$ cat config.mk
export PLATFORM = asap7
export DESIGN_NAME = sci_initiator
export DESIGN_NICKNAME = d
export VERILOG_FILES = /design/src/rtl/sci_pkg.sv /design/src/rtl/sci_initiator_shreg.sv /design/src/rtl/sci_initiator.sv
export SDC_FILE = /design/constraint.sdc
export NUM_CORES = 1
export LEC_CHECK = 0
export BUFFER_PORTS_ARGS = -buffer_cell BUFx4_ASAP7_75t_R
export CAP_MARGIN = 10
export CORE_ASPECT_RATIO = 1.1
export CORE_MARGIN = 3
export CORE_UTILIZATION = 58
export CORNER = BC
export CTS_CLUSTER_DIAMETER = 50
export DETAILED_ROUTE_END_ITERATION = 6
export PLACE_DENSITY = 0.93
export SYNTH_ARGS = -nofsm -noshare
export SYNTH_HDL_FRONTEND = slang
export SYNTH_SLANG_ARGS = --single-unit
$ cat constraint.sdc
# times in ps, capacitances in fF
create_clock -name CLK -period 233 [get_ports CLK]
set_input_delay 11.65 -clock CLK [delete_from_list [all_inputs] [get_ports CLK]]
set_output_delay 11.65 -clock CLK [all_outputs]
set_load 1 [all_outputs]
$ cat src/rtl/sci_pkg.sv
// sci_pkg: shared FSM encoding, frame command codes and width helper for the SCI initiator.
package sci_pkg;
  typedef enum logic [2:0] {S_IDLE, S_CMD, S_ADDR, S_WDATA, S_WAIT, S_RDAT, S_FIN} state_t;
  localparam logic CMD_WRITE = 1'b1;
  localparam logic CMD_READ = 1'b0;
  function automatic int clog2(input int v);
    int r = 0;
    while ((1 << r) < v) r++;
    return r;
  endfunction
endpackage

$ cat src/rtl/sci_initiator_shreg.sv
// sci_initiator_shreg: MSB-first TX frame shifter and RX data collector for the SCI initiator.
module sci_initiator_shreg #(
  parameter int ADDR_WIDTH = 4,
  parameter int DATA_WIDTH = 8
) (
  input  logic                  CLK,
  input  logic                  RSTN,
  input  logic                  load,
  input  logic                  shift,
  input  logic                  cmd,
  input  logic [ADDR_WIDTH-1:0] addr,
  input  logic [DATA_WIDTH-1:0] wdata,
  input  logic                  cap,
  input  logic                  commit,
  input  logic                  SIN,
  output logic                  msb,
  output logic [DATA_WIDTH-1:0] rdata
);
  localparam int FW = 1 + ADDR_WIDTH + DATA_WIDTH;
  logic [FW-1:0] tx;
  logic [DATA_WIDTH-1:0] rx, rx_nx;
  assign rx_nx = DATA_WIDTH'({rx, SIN});
  assign msb = tx[FW-1];
  // rdata takes the final bit in the same edge that completes the read, so it is valid with DONE.
  always_ff @(posedge CLK or negedge RSTN)
    if (!RSTN) begin
      tx <= '0;
      rx <= '0;
      rdata <= '0;
    end else begin
      tx <= load ? {cmd, addr, wdata} : shift ? {tx[FW-2:0], 1'b0} : tx;
      rx <= cap ? rx_nx : rx;
      rdata <= commit ? rx_nx : rdata;
    end
endmodule

$ cat src/rtl/sci_initiator.sv
// sci_initiator: SCI link master serialising one register write/read per REQ onto CSN/SOUT.
// Define SCI_TIMEOUT_EN to bound WAIT/RDAT to TIMEOUT_CYCLES and pulse ERROR on expiry.
module sci_initiator
  import sci_pkg::*;
#(
  parameter int ADDR_WIDTH = 4,
  parameter int DATA_WIDTH = 8,
  parameter int TIMEOUT_CYCLES = 64
) (
  input  logic                  CLK,
  input  logic                  RSTN,
  input  logic                  REQ,
  input  logic                  WNR,
  input  logic [ADDR_WIDTH-1:0] ADDR,
  input  logic [DATA_WIDTH-1:0] WDATA,
  output logic                  BUSY,
  output logic                  DONE,
  output logic [DATA_WIDTH-1:0] RDATA,
  output logic                  ERROR,
  output logic                  CSN,
  output logic                  SOUT,
  input  logic                  SIN,
  input  logic                  SACK
);
  localparam int CW = clog2(ADDR_WIDTH > DATA_WIDTH ? ADDR_WIDTH : DATA_WIDTH) + 1;
  state_t state, state_nx;
  logic wnr_q, err_q, tmo, abort, last_a, last_d, tx_bit, shifting, waiting;
  logic [CW-1:0] cnt;
  assign last_a = cnt == CW'(ADDR_WIDTH - 1);
  assign last_d = cnt == CW'(DATA_WIDTH - 1);
  assign shifting = state == S_CMD || state == S_ADDR || state == S_WDATA;
  assign waiting = state == S_WAIT || state == S_RDAT;
  // A timeout only wins when the same cycle does not also complete the reply.
  assign abort = tmo && !(SACK && (state == S_WAIT || last_d));
`ifdef SCI_TIMEOUT_EN
  localparam int TW = clog2(TIMEOUT_CYCLES) + 1;
  logic [TW-1:0] tcnt;
  always_ff @(posedge CLK or negedge RSTN)
    if (!RSTN) tcnt <= '0;
    else tcnt <= (state_nx == state && waiting) ? tcnt + 1'b1 : '0;
  assign tmo = waiting && tcnt == TW'(TIMEOUT_CYCLES - 1);
`else
  assign tmo = 1'b0;
`endif
  always_ff @(posedge CLK or negedge RSTN)
    if (!RSTN) begin
      state <= S_IDLE;
      wnr_q <= CMD_READ;
      err_q <= 1'b0;
      cnt <= '0;
    end else begin
      state <= state_nx;
      wnr_q <= (state == S_IDLE && REQ) ? WNR : wnr_q;
      err_q <= abort;
      cnt <= state_nx != state ? CW'(state == S_WAIT)
           : (state == S_ADDR || state == S_WDATA || (state == S_RDAT && SACK)) ? cnt + 1'b1 : cnt;
    end
  always_comb begin
    state_nx = state;
    case (state)
      S_IDLE:  state_nx = REQ ? S_CMD : S_IDLE;
      S_CMD:   state_nx = S_ADDR;
      S_ADDR:  state_nx = last_a ? (wnr_q == CMD_WRITE ? S_WDATA : S_WAIT) : S_ADDR;
      S_WDATA: state_nx = last_d ? S_WAIT : S_WDATA;
      S_WAIT:  state_nx = SACK ? ((wnr_q == CMD_WRITE || DATA_WIDTH == 1) ? S_FIN : S_RDAT)
                        : tmo ? S_FIN : S_WAIT;
      S_RDAT:  state_nx = ((SACK && last_d) || tmo) ? S_FIN : S_RDAT;
      default: state_nx = S_IDLE;
    endcase
  end
  always_comb begin
    BUSY = state != S_IDLE;
    DONE = state == S_FIN;
    ERROR = state == S_FIN && err_q;
    CSN = !(shifting || waiting);
    SOUT = shifting && tx_bit;
  end
  sci_initiator_shreg #(.ADDR_WIDTH(ADDR_WIDTH), .DATA_WIDTH(DATA_WIDTH)) u_shreg (
    .CLK(CLK),
    .RSTN(RSTN),
    .load(state == S_IDLE && REQ),
    .shift(shifting),
    .cmd(WNR ? CMD_WRITE : CMD_READ),
    .addr(ADDR),
    .wdata(WDATA),
    .cap(SACK && wnr_q == CMD_READ && waiting),
    .commit(state_nx == S_FIN && wnr_q == CMD_READ && !abort),
    .SIN(SIN),
    .msb(tx_bit),
    .rdata(RDATA)
  );
endmodule

$ cat asap7_excerpts/config.mk
# Excerpt of asap7/config.mk
# A value set with ?= is a default, which the design's own settings replace.
export DONT_USE_CELLS          = *x1p*_ASAP7* *xp*_ASAP7*
export DONT_USE_CELLS          += SDF* ICG*
export MIN_ROUTING_LAYER       ?= M2
export MIN_CLK_ROUTING_LAYER   ?= M4
export MAX_ROUTING_LAYER       ?= M7
$ cat asap7_excerpts/tech.lef
# Excerpt of asap7/lef/asap7_tech_1x_201209.lef
LAYER M2
  TYPE ROUTING ;
  DIRECTION HORIZONTAL ;
  WIDTH 0.018 ;
  PITCH 0.045 0.036 ;
END M2
LAYER M3
  TYPE ROUTING ;
  DIRECTION VERTICAL ;
  PITCH 0.036 ;
  WIDTH 0.018 ;
END M3
LAYER M4
  TYPE ROUTING ;
  DIRECTION HORIZONTAL ;
  PITCH 0.048 ;
  WIDTH 0.024 ;
END M4
LAYER M5
  TYPE ROUTING ;
  DIRECTION VERTICAL ;
  PITCH 0.048 ;
  WIDTH 0.024 ;
END M5
LAYER M6
  TYPE ROUTING ;
  DIRECTION HORIZONTAL ;
  PITCH 0.064 ;
  WIDTH 0.032 ;
END M6
LAYER M7
  TYPE ROUTING ;
  DIRECTION VERTICAL ;
  PITCH 0.064 ;
  WIDTH 0.032 ;
  TYPE ROUTING ;
  DIRECTION VERTICAL ;
END M7
# Excerpt of asap7/lef/asap7sc7p5t_28_R_1x_220121a.lef
SITE asap7sc7p5t
  CLASS CORE ;
  SIZE 0.054 BY 0.270 ;
END asap7sc7p5t
$ cat asap7_excerpts/setRC.tcl
# Excerpt of asap7/setRC.tcl
# kohm/um and fF/um, for estimates until the routed wires are extracted.
set_layer_rc -layer M2 -resistance 4.62311E-02 -capacitance 1.84542E-01
set_layer_rc -layer M3 -resistance 3.63251E-02 -capacitance 1.53955E-01
set_layer_rc -layer M4 -resistance 2.03083E-02 -capacitance 1.89434E-01
set_layer_rc -layer M5 -resistance 1.93005E-02 -capacitance 1.71593E-01
set_layer_rc -layer M6 -resistance 1.18619E-02 -capacitance 1.76146E-01
set_layer_rc -layer M7 -resistance 1.25311E-02 -capacitance 1.47030E-01
set_wire_rc -signal -resistance 3.23151E-02 -capacitance 1.73323E-01
set_wire_rc -clock -resistance 5.13971E-02 -capacitance 1.44549E-01
$ cat asap7_excerpts/cells.lib
/* An excerpt, not the whole library; the values are those that the flow read. Cells: for some kinds
   of gate, the type with the most total area after synthesis of the first run. Some cells of the
   worst setup path after layout of the first run are included. Delay tables are given for some arcs
   of that path, cut to the rows and columns near its slews and loads. Further tables are examples,
   with their first few index points only. Units and nominal conditions, the same in each file, are
   given once. Everything else is left out. */
/* asap7/lib/NLDM/asap7sc7p5t_AO_RVT_FF_nldm_211120.lib.gz */
library (asap7sc7p5t_AO_RVT_FF_nldm_211120) {
  delay_model : table_lookup;
  capacitive_load_unit (1,ff);
  leakage_power_unit : "1pW";
  time_unit : "1ps";
  voltage_unit : "1V";
  input_threshold_pct_fall : 50;
  input_threshold_pct_rise : 50;
  nom_temperature : 0;
  nom_voltage : 0.77;
  output_threshold_pct_fall : 50;
  output_threshold_pct_rise : 50;
  slew_lower_threshold_pct_fall : 10;
  slew_lower_threshold_pct_rise : 10;
  slew_upper_threshold_pct_fall : 90;
  slew_upper_threshold_pct_rise : 90;
  operating_conditions (PVT_0P77V_0C) {
    process : 1;
    temperature : 0;
    voltage : 0.77;
  }
  cell (AO21x1_ASAP7_75t_R) {
    area : 0.08748;
    leakage_power () {
      value : 82.0151;
    }
    pin (Y) {
      direction : output;
      function : "(A1 * A2) + (B)";
      max_capacitance : 46.08;
    }
    pin (A1) {
      direction : input;
      capacitance : 0.620008;
    }
    pin (A2) {
      direction : input;
      capacitance : 0.634173;
    }
    pin (B) {
      direction : input;
      capacitance : 0.634463;
    }
  }
}
/* asap7/lib/NLDM/asap7sc7p5t_INVBUF_RVT_FF_nldm_220122.lib.gz */
library (asap7sc7p5t_INVBUF_RVT_FF_nldm_211120) {
  lu_table_template (delay_template_7x7_x1) {
    variable_1 : input_net_transition;
    variable_2 : total_output_net_capacitance;
  }
  cell (BUFx3_ASAP7_75t_R) {
    area : 0.08748;
    pin (Y) {
      direction : output;
      function : "A";
      max_capacitance : 92.16;
      timing () {
        related_pin : "A";
        timing_sense : positive_unate;
        timing_type : combinational;
        cell_rise (delay_template_7x7_x1) {
          index_1 ("10, 20, 40, 80");
          index_2 ("2.88, 5.76, 11.52");
          values ( \
            "14.7776, 17.6644, 22.9715", \
            "17.495, 20.3944, 25.6585", \
            "21.1285, 24.0605, 29.4169", \
            "25.8579, 28.8689, 34.2457" \
          );
        }
        cell_fall (delay_template_7x7_x1) {
          index_1 ("40, 80");
          index_2 ("2.88, 5.76, 11.52, 23.04");
          values ( \
            "23.1935, 26.0286, 30.9357, 40.0614", \
            "29.7985, 32.795, 37.8172, 47.0131" \
          );
        }
      }
    }
    pin (A) {
      direction : input;
      capacitance : 0.693513;
    }
  }
  cell (BUFx4_ASAP7_75t_R) {
    area : 0.10206;
    pin (Y) {
      direction : output;
      function : "A";
      max_capacitance : 184.32;
      timing () {
        related_pin : "A";
        timing_sense : positive_unate;
        timing_type : combinational;
        cell_rise (delay_template_7x7_x1) {
          index_1 ("5, 10");
          index_2 ("2.88, 5.76");
          values ( \
            "17.9418, 20.6091", \
            "19.4929, 22.2241" \
          );
        }
      }
    }
    pin (A) {
      direction : input;
      capacitance : 0.581966;
    }
  }
  cell (INVx1_ASAP7_75t_R) {
    area : 0.04374;
    leakage_power () {
      value : 32.6162;
    }
    pin (Y) {
      direction : output;
      function : "!A";
      max_capacitance : 46.08;
    }
    pin (A) {
      direction : input;
      capacitance : 0.683716;
    }
  }
}
/* asap7/lib/NLDM/asap7sc7p5t_SIMPLE_RVT_FF_nldm_211120.lib.gz */
library (asap7sc7p5t_SIMPLE_RVT_FF_nldm_250407) {
  lu_table_template (delay_template_7x7) {
    variable_1 : input_net_transition;
    variable_2 : total_output_net_capacitance;
  }
  cell (AND2x2_ASAP7_75t_R) {
    area : 0.08748;
    cell_leakage_power : 91.3895;
    leakage_power () {
      value : 91.3895;
    }
    pin (Y) {
      direction : output;
      function : "(A * B)";
      max_capacitance : 92.16;
    }
    pin (A) {
      direction : input;
      capacitance : 0.565527;
    }
    pin (B) {
      direction : input;
      capacitance : 0.577011;
    }
  }
  cell (AND3x1_ASAP7_75t_R) {
    area : 0.08748;
    pin (Y) {
      direction : output;
      function : "(A * B * C)";
      max_capacitance : 46.08;
      timing () {
        related_pin : "C";
        timing_sense : positive_unate;
        timing_type : combinational;
        cell_rise (delay_template_7x7) {
          index_1 ("20, 40, 80");
          index_2 ("0.72, 1.44, 2.88");
          values ( \
            "19.0026, 21.6116, 26.0782", \
            "20.7297, 23.4116, 27.9541", \
            "23.4045, 26.1564, 30.7353" \
          );
        }
      }
    }
    pin (A) {
      direction : input;
      capacitance : 0.653322;
    }
    pin (B) {
      direction : input;
      capacitance : 0.612447;
    }
    pin (C) {
      direction : input;
      capacitance : 0.645417;
    }
  }
  cell (NAND2x1_ASAP7_75t_R) {
    area : 0.08748;
    pin (Y) {
      direction : output;
      function : "(!A) + (!B)";
      max_capacitance : 46.08;
      timing () {
        related_pin : "B";
        timing_sense : negative_unate;
        timing_type : combinational;
        cell_rise (delay_template_7x7) {
          index_1 ("10, 20, 40");
          index_2 ("1.44, 2.88, 5.76");
          values ( \
            "9.91639, 13.8902, 21.6295", \
            "12.84, 17.2648, 25.0184", \
            "16.99, 22.7989, 31.8865" \
          );
        }
      }
    }
    pin (A) {
      direction : input;
      capacitance : 1.07898;
    }
    pin (B) {
      direction : input;
      capacitance : 1.08055;
    }
  }
}
/* asap7/lib/NLDM/asap7sc7p5t_SEQ_RVT_FF_nldm_220123.lib */
library (asap7sc7p5t_SEQ_RVT_FF_nldm_220123) {
  lu_table_template (delay_template_7x7) {
    variable_1 : input_net_transition;
    variable_2 : total_output_net_capacitance;
  }
  power_lut_template (passive_power_template_7x1) {
    variable_1 : input_transition_time;
  }
  cell (DFFASRHQNx1_ASAP7_75t_R) {
    area : 0.37908;
    leakage_power () {
      value : 190.671;
    }
    pin (QN) {
      direction : output;
      function : "IQN";
      max_capacitance : 46.08;
      timing () {
        related_pin : "CLK";
        timing_sense : non_unate;
        timing_type : rising_edge;
        cell_fall (delay_template_7x7) {
          index_1 ("20, 40");
          index_2 ("2.88, 5.76, 11.52");
          values ( \
            "51.0991, 60.73, 76.2625", \
            "55.2367, 64.8754, 80.4174" \
          );
        }
      }
    }
    pin (CLK) {
      direction : input;
      capacitance : 0.503152;
      internal_power () {
        when : "(!D * !RESETN * !SETN * !QN)";
        rise_power (passive_power_template_7x1) {
          index_1 ("5, 10, 20");
          values ( \
            "0.3345, 0.32966, 0.324972" \
          );
        }
      }
    }
    pin (D) {
      direction : input;
      capacitance : 0.623429;
    }
    pin (RESETN) {
      direction : input;
      capacitance : 0.802909;
    }
    pin (SETN) {
      direction : input;
      capacitance : 1.16446;
    }
    ff (IQN,IQNN) {
      clear : "!SETN";
      clocked_on : "CLK";
      next_state : "!D";
      preset : "!RESETN";
    }
  }
}
# --- Word-level counts from Yosys, hierarchy flattened ---
# Index checks and enable logic that the tools add are counted.
classes:
  n_bitwise: 1
  n_addsub: 1
  order_cmp: 0
  reduce_logical: 18
  n_eq_ne: 10
  n_mux: 13
  div: 0
  mul: 0
  shifts: 0
ops:
  columns: ["operator", "n"]
  rows:
  - ["2-to-1 mux 13 bit", 2]
  - ["case mux 3 bit (6 select lines)", 1]
  - ["== test 3 bit, second input constant", 4]
  - ["2-to-1 mux 3 bit", 3]
  - ["2-to-1 mux 4 bit", 2]
  - ["logical AND 1 bit", 7]
  - ["== test 3 x 2 -> 1 bit, second input constant", 2]
  - ["logical OR 1 bit", 6]
  - ["2-to-1 mux 2 bit", 3]
  - ["adder 4 x 1 -> 4 bit, second input constant", 1]
  - ["== test 4 x 2 -> 1 bit, second input constant", 1]
  - ["== test 4 x 3 -> 1 bit, second input constant", 1]
  - ["nonzero test 2 bit", 2]
  - ["== test 3 x 1 -> 1 bit, second input constant", 1]
  - ["zero test 3 bit", 1]
  - ["inequality test 3 bit", 1]
  - ["nonzero test 3 bit", 1]
  - ["2-to-1 mux 1 bit", 2]
  - ["zero test 1 bit", 1]
  - ["NOT 1 bit", 1]
word_totals:
  rom_bits: 0
  output_inout_bits: 13
  in_bits: 18
  reg_bits: 36
  word_cells: 49
  latchBits: 0
  memories: 0
  mem_bits_rw: 0

# --- Longest topological paths before layout ---
# Gate-level depths: netlist of the first run.
depth:
  ltp_word: 6
  mapped_depth: 9
  depth_no_buf: 5

# --- Hierarchy ---
# A second synthesis of the first run with hierarchy kept.
unflattened:
  cells_unflattened: 211
  hier_area_um2: 29.627
by_module_without_submodules:
  columns: ["mod", "seq_area_each_um2", "cells_each", "instances", "area_per_inst_um2"]
  rows:
  - ["sci_initiator_shreg", 10.614, 133, 1, 19.493]
  - ["sci_initiator", 3.033, 78, 1, 10.133]

# --- Worst setup path before layout of the first run ---
# No wires, ideal clock.
synth_path:
  kind: "flip-flop to flip-flop"
  start: "register state[1]"
  end: "register cnt[3]"
  synth_period_minus_slack_ps: 184.4
  path_stages_with_launch: 7
  setup_time_ps: 14.8
  slack_ps: 48.6
  arrival_time_ps: 169.5
  t_required_ps: 218.2
  path_cell_list: "DFFASRHQNx1 BUFx6f AND2x2 AND4x1 AOI211x1 AND4x2 AND3x1"
synth_between:
  elab_chain_len: 4
synth_rtl:
  columns: ["element", "line_no", "source"]
  rows:
  - ["start, declared", "sci_initiator.sv:26", "state_t state, state_nx;"]
  - ["start signal, assigned", "sci_initiator.sv:52", "state <= state_nx;"]
  - ["== test 3 bit (tied with other cells)", "sci_initiator.sv:56, sci_initiator.sv:60", null]
  - ["case mux 3 bit (6 select lines) (tied with other cells)", "sci_initiator.sv:60", "case (state)"]
  - ["inequality test 3 bit or logical OR 1 bit (tied branches)", "sci_initiator.sv:55, sci_initiator.sv:56", null]
  - ["2-to-1 mux 4 bit or nonzero test 2 bit (tied branches)", null, null]
  - ["end signal, assigned", "sci_initiator.sv:55", "cnt <= state_nx != state ? CW'(state == S_WAIT)"]
  - ["end, declared", "sci_initiator.sv:28", "logic [CW-1:0] cnt;"]
# Parallel ways exist; a longest one is shown, timed or not.
# A chain may end at the register's enable or synchronous reset.

# --- Final worst setup path of the first run ---
layout_path:
  start: "register state[0]"
  end: "output port SOUT"
layout_between:
  elab_chain_len: 4
layout_rtl:
  columns: ["element", "line_no", "source"]
  rows:
  - ["== test 3 x 1 -> 1 bit or == test 3 x 2 -> 1 bit (tied branches)", "sci_initiator.sv:31", "assign shifting = state == S_CMD || state == S_ADDR || state == S_WDATA;"]
  - ["logical OR 1 bit", "sci_initiator.sv:31", null]
  - ["logical OR 1 bit *", "sci_initiator.sv:31", null]
  - ["logical AND 1 bit *", "sci_initiator.sv:76", "SOUT = shifting && tx_bit;"]
  - ["end, declared", "sci_initiator.sv:21", "output logic SOUT,"]
# Every way passes the cells marked *; elsewhere a longest branch is shown, timed or not.

# --- The excerpt's cells in the synthesized netlist of the first run ---
synth_cell_usage:
  columns: ["cell", "n", "area_um2"]
  rows:
  - ["DFFASRHQNx1", 36, 13.647]
  - ["AO21x1", 18, 1.575]
  - ["AND2x2", 17, 1.487]
  - ["INVx1", 29, 1.268]
  - ["NAND2x1", 11, 0.962]
  - ["AND3x1", 6, 0.525]
  - ["BUFx3", 2, 0.175]
  - ["other types (27)", 89, 10.177]
  - ["all cells", 208, 29.816]

# --- Slew, load and delay along the final worst setup path of the first run ---
# Loads are pin plus wire capacitance. Wire resistance can move a delay away from a plain table lookup.
layout_launch:
  kind: "flip-flop to output port"
  launch_clk_at_ps: 37.1
layout_path_arcs:
  columns: ["cell", "pins", "edge_in_out", "wire_delay_in_ps", "input_slew_ps", "load_cap_fF", "cell_delay_ps", "out_arrival_ps"]
  rows:
  - ["DFFASRHQNx1", "CLK to QN", "rise to fall", 0.0, 22.1, 6.92, 63.7, 100.8]
  - ["BUFx3", "A to Y", "fall to fall", 1.2, 48.4, 7.29, 28.5, 130.5]
  - ["NAND2x1", "B to Y", "fall to rise", 0.7, 17.2, 1.56, 12.3, 143.5]
  - ["BUFx3", "A to Y", "rise to rise", 0.1, 21.7, 8.65, 22.9, 166.5]
  - ["AND3x1", "C to Y", "rise to rise", 0.6, 21.6, 0.63, 18.8, 185.9]
  - ["BUFx4", "A to Y", "rise to rise", 0.0, 8.7, 1.49, 17.7, 203.6]
layout_path_end:
  arrival_time_ps: 203.9
  t_required_ps: 221.4
  slack_ps: 17.4

==> flow_summary.toml, run 1 <==
[run_status]
status = "finished, final reports clean"

[final_layout]
n_antenna_cell = 0
final-seq-area_sq_um = 13.65
drive_above_1_share_pct = 31.56
num-fill-cells = 213
area_growth_pct = 22.10
layout_common_cells = "36 x DFFASRHQNx1, 36 x TIEHIx1, 29 x INVx1, 29 x BUFx4, 18 x AO21x1"
nets = 300
fin_area_sq_um = 36.41
multi_input_area_sq_um = 13.03

[min_path]
whs_endpoint = "u_shreg.tx[6]"
hp-start = "WDATA[6]"
hp-class = "in2reg"
hold_depth = 3

[clocking]
ctsRootBufferMaster = "BUFx2"
tritoncts = "done"
cts_setup_buffers = 0
clk-insertion-delay-late_ps = 38
cts.clk_slew.worst_paths_ps = 22
cts_made_buffers = 5
cts_num_sinks = 36
clock_path_buffers = 2
htree_levels = 2

[drt]
vias_per_cell = 6.668
drt_iter0_markers = 97
drcViolationCount = 0
dr.pass1.iters = 3
wirelength_microns = 625
routed-via-count = 2227
antenna_left = 0
wl_per_cell_microns = 1.871

[sta]
slew_headroom_pct = 64.88
worst_pin_slew_ps = 112.4
finalWorstSetupSlack_ps = 17.41
final_hold_viol_count = 0
fmax_mhz = 4638
finalCriticalPeriod_ps = 215.6
final-max-slew-violation-count = 0
hold_ws_ps = 1.495
post-route-period-util_pct = 92.53
rsz0062_at_grt = "no"
finalSetupViolations = 0
finClkSkew_ps = 3.090
tns_ps = 0

[synthesis]
synth_top_area_share_pct = 45.77
synthTopCellsByArea = "DFFASRHQNx1 46%, AO21x1 5.3%, AND2x2 5.0%"
synthesis.area_sq_um = 29.82
syn_area_per_cell_sq_um = 0.1433
yosys.area.top_type = "DFFASRHQNx1"
synth_seq_area_share_pct = 45.77
ys_warn_count = 1
ys_ff_latch = 36
synthDistinctLibCells = 34
synthCells = 208

[global_route]
grt-busiest-layer = "M2"
use_m3_pct = 8.368
first_global_vias = 1979
grt_max_degree = 37
grtUsagem2_pct = 8.772
grtUsageTotal_pct = 4.266
use_m4_pct = 1.786
grt_pass1_wl_microns = 959
overflow = 0

[die]
die-height_microns = 13.52
rows = 26
die_area_sq_um = 173.5
coreArea_sq_um = 47.76
dieWidth_microns = 12.84
start_util_pct = 62.42
pin_count = 31

[critical_path]
path_class = "reg2out"
reg2reg_slack_ps = 26
crit_path_max_fanout = 12
end_kind = "output pin"
worstPathArrival_ps = 204
start_kind = "flip-flop"
reg2reg_depth = 6
required_ps = 221
worstReg2RegStart = "state[1]"
r2r_end = "cnt[3]"

[place]
pre_cts_ws_ps = 31.18
place_hpwl_microns = 461.2
port_buffers = 29
place_area_sq_um = 34.82
routabilityCongestion = 0.5175

[job]
cap_violations = 0

[power_and_ir_drop]
p_leak_nw = 18.58
powerDensity_nw_per_um2 = 26970
ir_worst_vdd_uv = 5695
## cell usage after synthesis, drive strengths merged
| library cell | instances |
|---|---|
| DFFASRHQN | 36 |
| INV | 30 |
| AO21 | 19 |
| AND2 | 17 |
| BUF | 16 |
| NAND2 | 11 |
| AO32 | 10 |
| NOR2 | 9 |
| OA21 | 8 |
| AND4 | 7 |
| AND3 | 6 |
| AOI21 | 6 |
| AO221 | 4 |
| OR4 | 4 |
| AOI211 | 3 |
| OAI21 | 3 |
| OR3 | 3 |
| AND5 | 2 |
| AO22 | 2 |
| AOI221 | 2 |
| OR2 | 2 |
| XNOR2 | 2 |
| AO211 | 1 |
| AOI22 | 1 |
| OR5 | 1 |
| TIEHI | 1 |
| TIELO | 1 |
| XOR2 | 1 |
## final cells by class
class                           instances  share of cell area [%]
Sequential cell                        36                   37.48
Multi-Input combinational cell        124                   35.80
Timing Repair Buffer                   48                   12.37
Tie cell                               37                   4.445
Tap cell                               52                   4.165
Inverter                               30                   3.765
Clock buffer                            7                   1.962
## state kept, by name, indices dropped and copies added (netlist names)
name,count
u_shreg.tx,13
u_shreg.rdata,8
u_shreg.rx,7
wnr_q,1
cnt,4
state,3
## metal layers
layer | share of wire [%] | routed length [microns] | vias up
M2 | 31 | 191 | 1206
M5 | 5.9 | 37 | 0
M7 | 0 | 0 | -
M4 | 13 | 79 | 27
M6 | 0 | 0 | 0
M1 | - | - | 823
M3 | 51 | 317 | 171
## how the worst max path moves through the flow
stage | start | end | slack (ps) | cells past startpoint
floorplan | state[1] | cnt[3] | 49 | 6
global placement | state[2] | cnt[3] | 35 | 6
detailed placement | state[1] | cnt[3] | 31 | 6
CTS | state[0] | SOUT | 17 | 5
global route | state[0] | SOUT | 11 | 5
finish | state[0] | SOUT | 17 | 5
## what timing repair did
| action | in CTS | in global routing |
|---|---|---|
| gates resized for setup | 0 | 0 |
| endpoints found under the hold margin | 43 | 5 |
| hold buffers | 7 | 5 |
## per-stage QoR
step	util (%)	power [mW]	std cells
floorplan	-	0.7667	243
global placement	72.89	0.8272	315
detailed placement	72.89	0.8328	315
CTS	75.46	0.9726	329
global route	76.22	1.011	334
finish	76.22	0.9819	334
## kinds of logic (layout without fill, tap and decap cells)
| kind of cell | Yosys count | in the layout | synth area share, % |
|---|---|---|---|
| other cells | 2 | 37 | 0.2934 |
| buf+inv | 46 | 85 | 10.22 |
| compound gates | 59 | 59 | 23.03 |
| xor+xnor | 3 | 3 | 1.614 |
| simple gates | 62 | 62 | 19.07 |
| flops | 36 | 36 | 45.77 |
## worst max-delay path, cell delays in order (launching register included)
cell	delay, ps
DFFASRHQNx1	64
BUFx3	28
NAND2x1	12
BUFx3	23
AND3x1	19
BUFx4	18
## report_power, final
part | switching [mW] | leakage [nW] | internal [mW] | total [mW]
combinational | 0.245 | 14.0 | 0.257 | 0.501
clock | 0.0734 | 0.522 | 0.0674 | 0.141
sequential | 0.0599 | 4.04 | 0.280 | 0.340
No activity file was read; power rests on OpenSTA's default activity.
==> inputs of run 2 (changes only) <==
--- a/config.mk
+++ b/config.mk
@@ -9,11 +9,11 @@
 export CAP_MARGIN = 10
 export CORE_ASPECT_RATIO = 1.1
 export CORE_MARGIN = 3
-export CORE_UTILIZATION = 58
+export CORE_UTILIZATION = 50
 export CORNER = BC
 export CTS_CLUSTER_DIAMETER = 50
 export DETAILED_ROUTE_END_ITERATION = 6
-export PLACE_DENSITY = 0.93
+export PLACE_DENSITY = 0.83
 export SYNTH_ARGS = -nofsm -noshare
 export SYNTH_HDL_FRONTEND = slang
 export SYNTH_SLANG_ARGS = --single-unit
==> run 2 against run 1 <==
  * Die area rose by 8.5%
  * Flip-flop and latch count did not move
  * Clock skew shrank 0.17 ps
  * Critical endpoint is now u_shreg.rdata[0]
  * Largest cell class unchanged
  * Largest power group unchanged
==> flow_summary.toml, run 2 (same netlist as run 1, synthesis figures left out) <==
[sta]
rsz0062_at_grt = "no"
tns_ps = 0
final-max-slew-violation-count = 0
finalSetupViolations = 0
slew_headroom_pct = 63.99
final_hold_viol_count = 0
finClkSkew_ps = 2.925
finalCriticalPeriod_ps = 197.8
post-route-period-util_pct = 84.91
worst_pin_slew_ps = 115.2
fmax_mhz = 5055

[critical_path]
crit_path_max_fanout = 8
worstPathArrival_ps = 234
required_ps = 269
end_kind = "flip-flop"
start_kind = "flip-flop"
reg2reg_depth = 6
path_class = "reg2reg"

[die]
rows = 29
coreArea_sq_um = 57.08
pin_count = 31
dieWidth_microns = 13.36
start_util_pct = 52.23
die_area_sq_um = 188.4
die-height_microns = 14.10

[final_layout]
final_util_pct = 65.08
layout_common_cells = "36 x DFFASRHQNx1, 36 x TIEHIx1, 29 x INVx1, 29 x BUFx4, 26 x BUFx2"
reg.largest.list = "u_shreg.tx (13), u_shreg.rdata (8), u_shreg.rx (7)"
top_register = "u_shreg.tx"
drive_above_1_share_pct = 33.68
nets = 308
n_antenna_cell = 0
area_growth_pct = 24.60
largest_reg_flops = 13

[drt]
wl_per_cell_microns = 1.708
vias_per_cell = 6.258
drcViolationCount = 0
dr.pass1.iters = 3
wirelength_microns = 596
routed-via-count = 2184
drt_iter0_markers = 44
antenna_left = 0

[min_path]
hp-class = "in2reg"
hold_depth = 3

[clocking]
cts_made_buffers = 5
ctsRootBufferMaster = "BUFx2"
cts_setup_buffers = 0
htree_levels = 2
clk-insertion-delay-late_ps = 38
tritoncts = "done"
clock_path_buffers = 2
cts.clk_slew.worst_paths_ps = 24
cts_num_sinks = 36

[global_route]
grt_max_degree = 37
overflow = 0
grtUsageTotal_pct = 3.880
grt_pass1_wl_microns = 949
first_global_vias = 1978

[power_and_ir_drop]
ir_worst_vdd_uv = 4922
powerDensity_nw_per_um2 = 26140
p_leak_nw = 18.88

[place]
place_hpwl_microns = 443.2
routabilityCongestion = 0.4949
port_buffers = 29

[job]
cap_violations = 0

[run_status]
status = "finished, final reports clean"
[run 2: critical path, stage by stage, from the launching register on]
cell	delay, ps
DFFASRHQNx1	60
BUFx3	26
NAND2x1	10
OR3x1	40
OR3x1	25
AND2x2	14
AO21x2	17
[run 2: final timing paths]
check,start,slack [ps],endpoint
max,state[1],35,u_shreg.rdata[0]
min,WDATA[1],5,u_shreg.tx[1]
max reg2reg,state[1],35,u_shreg.rdata[0]
min reg2reg,u_shreg.rx[6],41,u_shreg.rx[6]
max in group asynchronous,RSTN,191,cnt[3]
min in group asynchronous,RSTN,15,u_shreg.rdata[6]
[run 2: metrics by stage]
step           cells  setup slack (ps)  power, mW  area, sq um  hold WS [ps]
6_report         349             35.16     0.9711        37.15         5.195
5_1_grt          349             31.47      1.008        37.15         2.382
4_1_cts          344             35.85     0.9702        36.79       0.08215
3_5_place_dp     321             39.59     0.8321        34.99         24.86
3_3_place_gp     321             41.41     0.8268        34.99         25.55
2_1_floorplan    243             48.64     0.7667        31.35        -5.254
[run 2: timing repair]
item,in CTS,in global routing
setup endpoints to repair,0,0
resized for setup,0,0
hold buffers,15,5
hold endpoints to repair,49,5
[run 2: layout make-up]
| cell class | instances | area [sq um] |
|---|---|---|
| clock inverter | 1 | 0.08748 |
| tap | 58 | 1.691 |
| inverter | 30 | 1.371 |
| timing repair buffer | 56 | 5.088 |
| fill | 295 | 19.93 |
| tie | 37 | 1.618 |
| sequential | 36 | 13.65 |
| clock buffer | 7 | 0.6124 |
| multi-input combinational | 124 | 13.03 |
[run 2: power by group]
group / leakage, nW / internal (mW) / switching, mW
registers: 4.04 / 0.280 / 0.0563
logic: 14.4 / 0.259 / 0.241
clock network: 0.478 / 0.0564 / 0.0783
[run 2: metal layers]
metal	vias up	track usage [%]	wire length [microns]
M7	-	0	0
M6	0	0	0
M5	0	2.007	30
M4	27	1.174	56
M3	130	7.433	294
M2	1187	8.310	214
M1	840	-	-
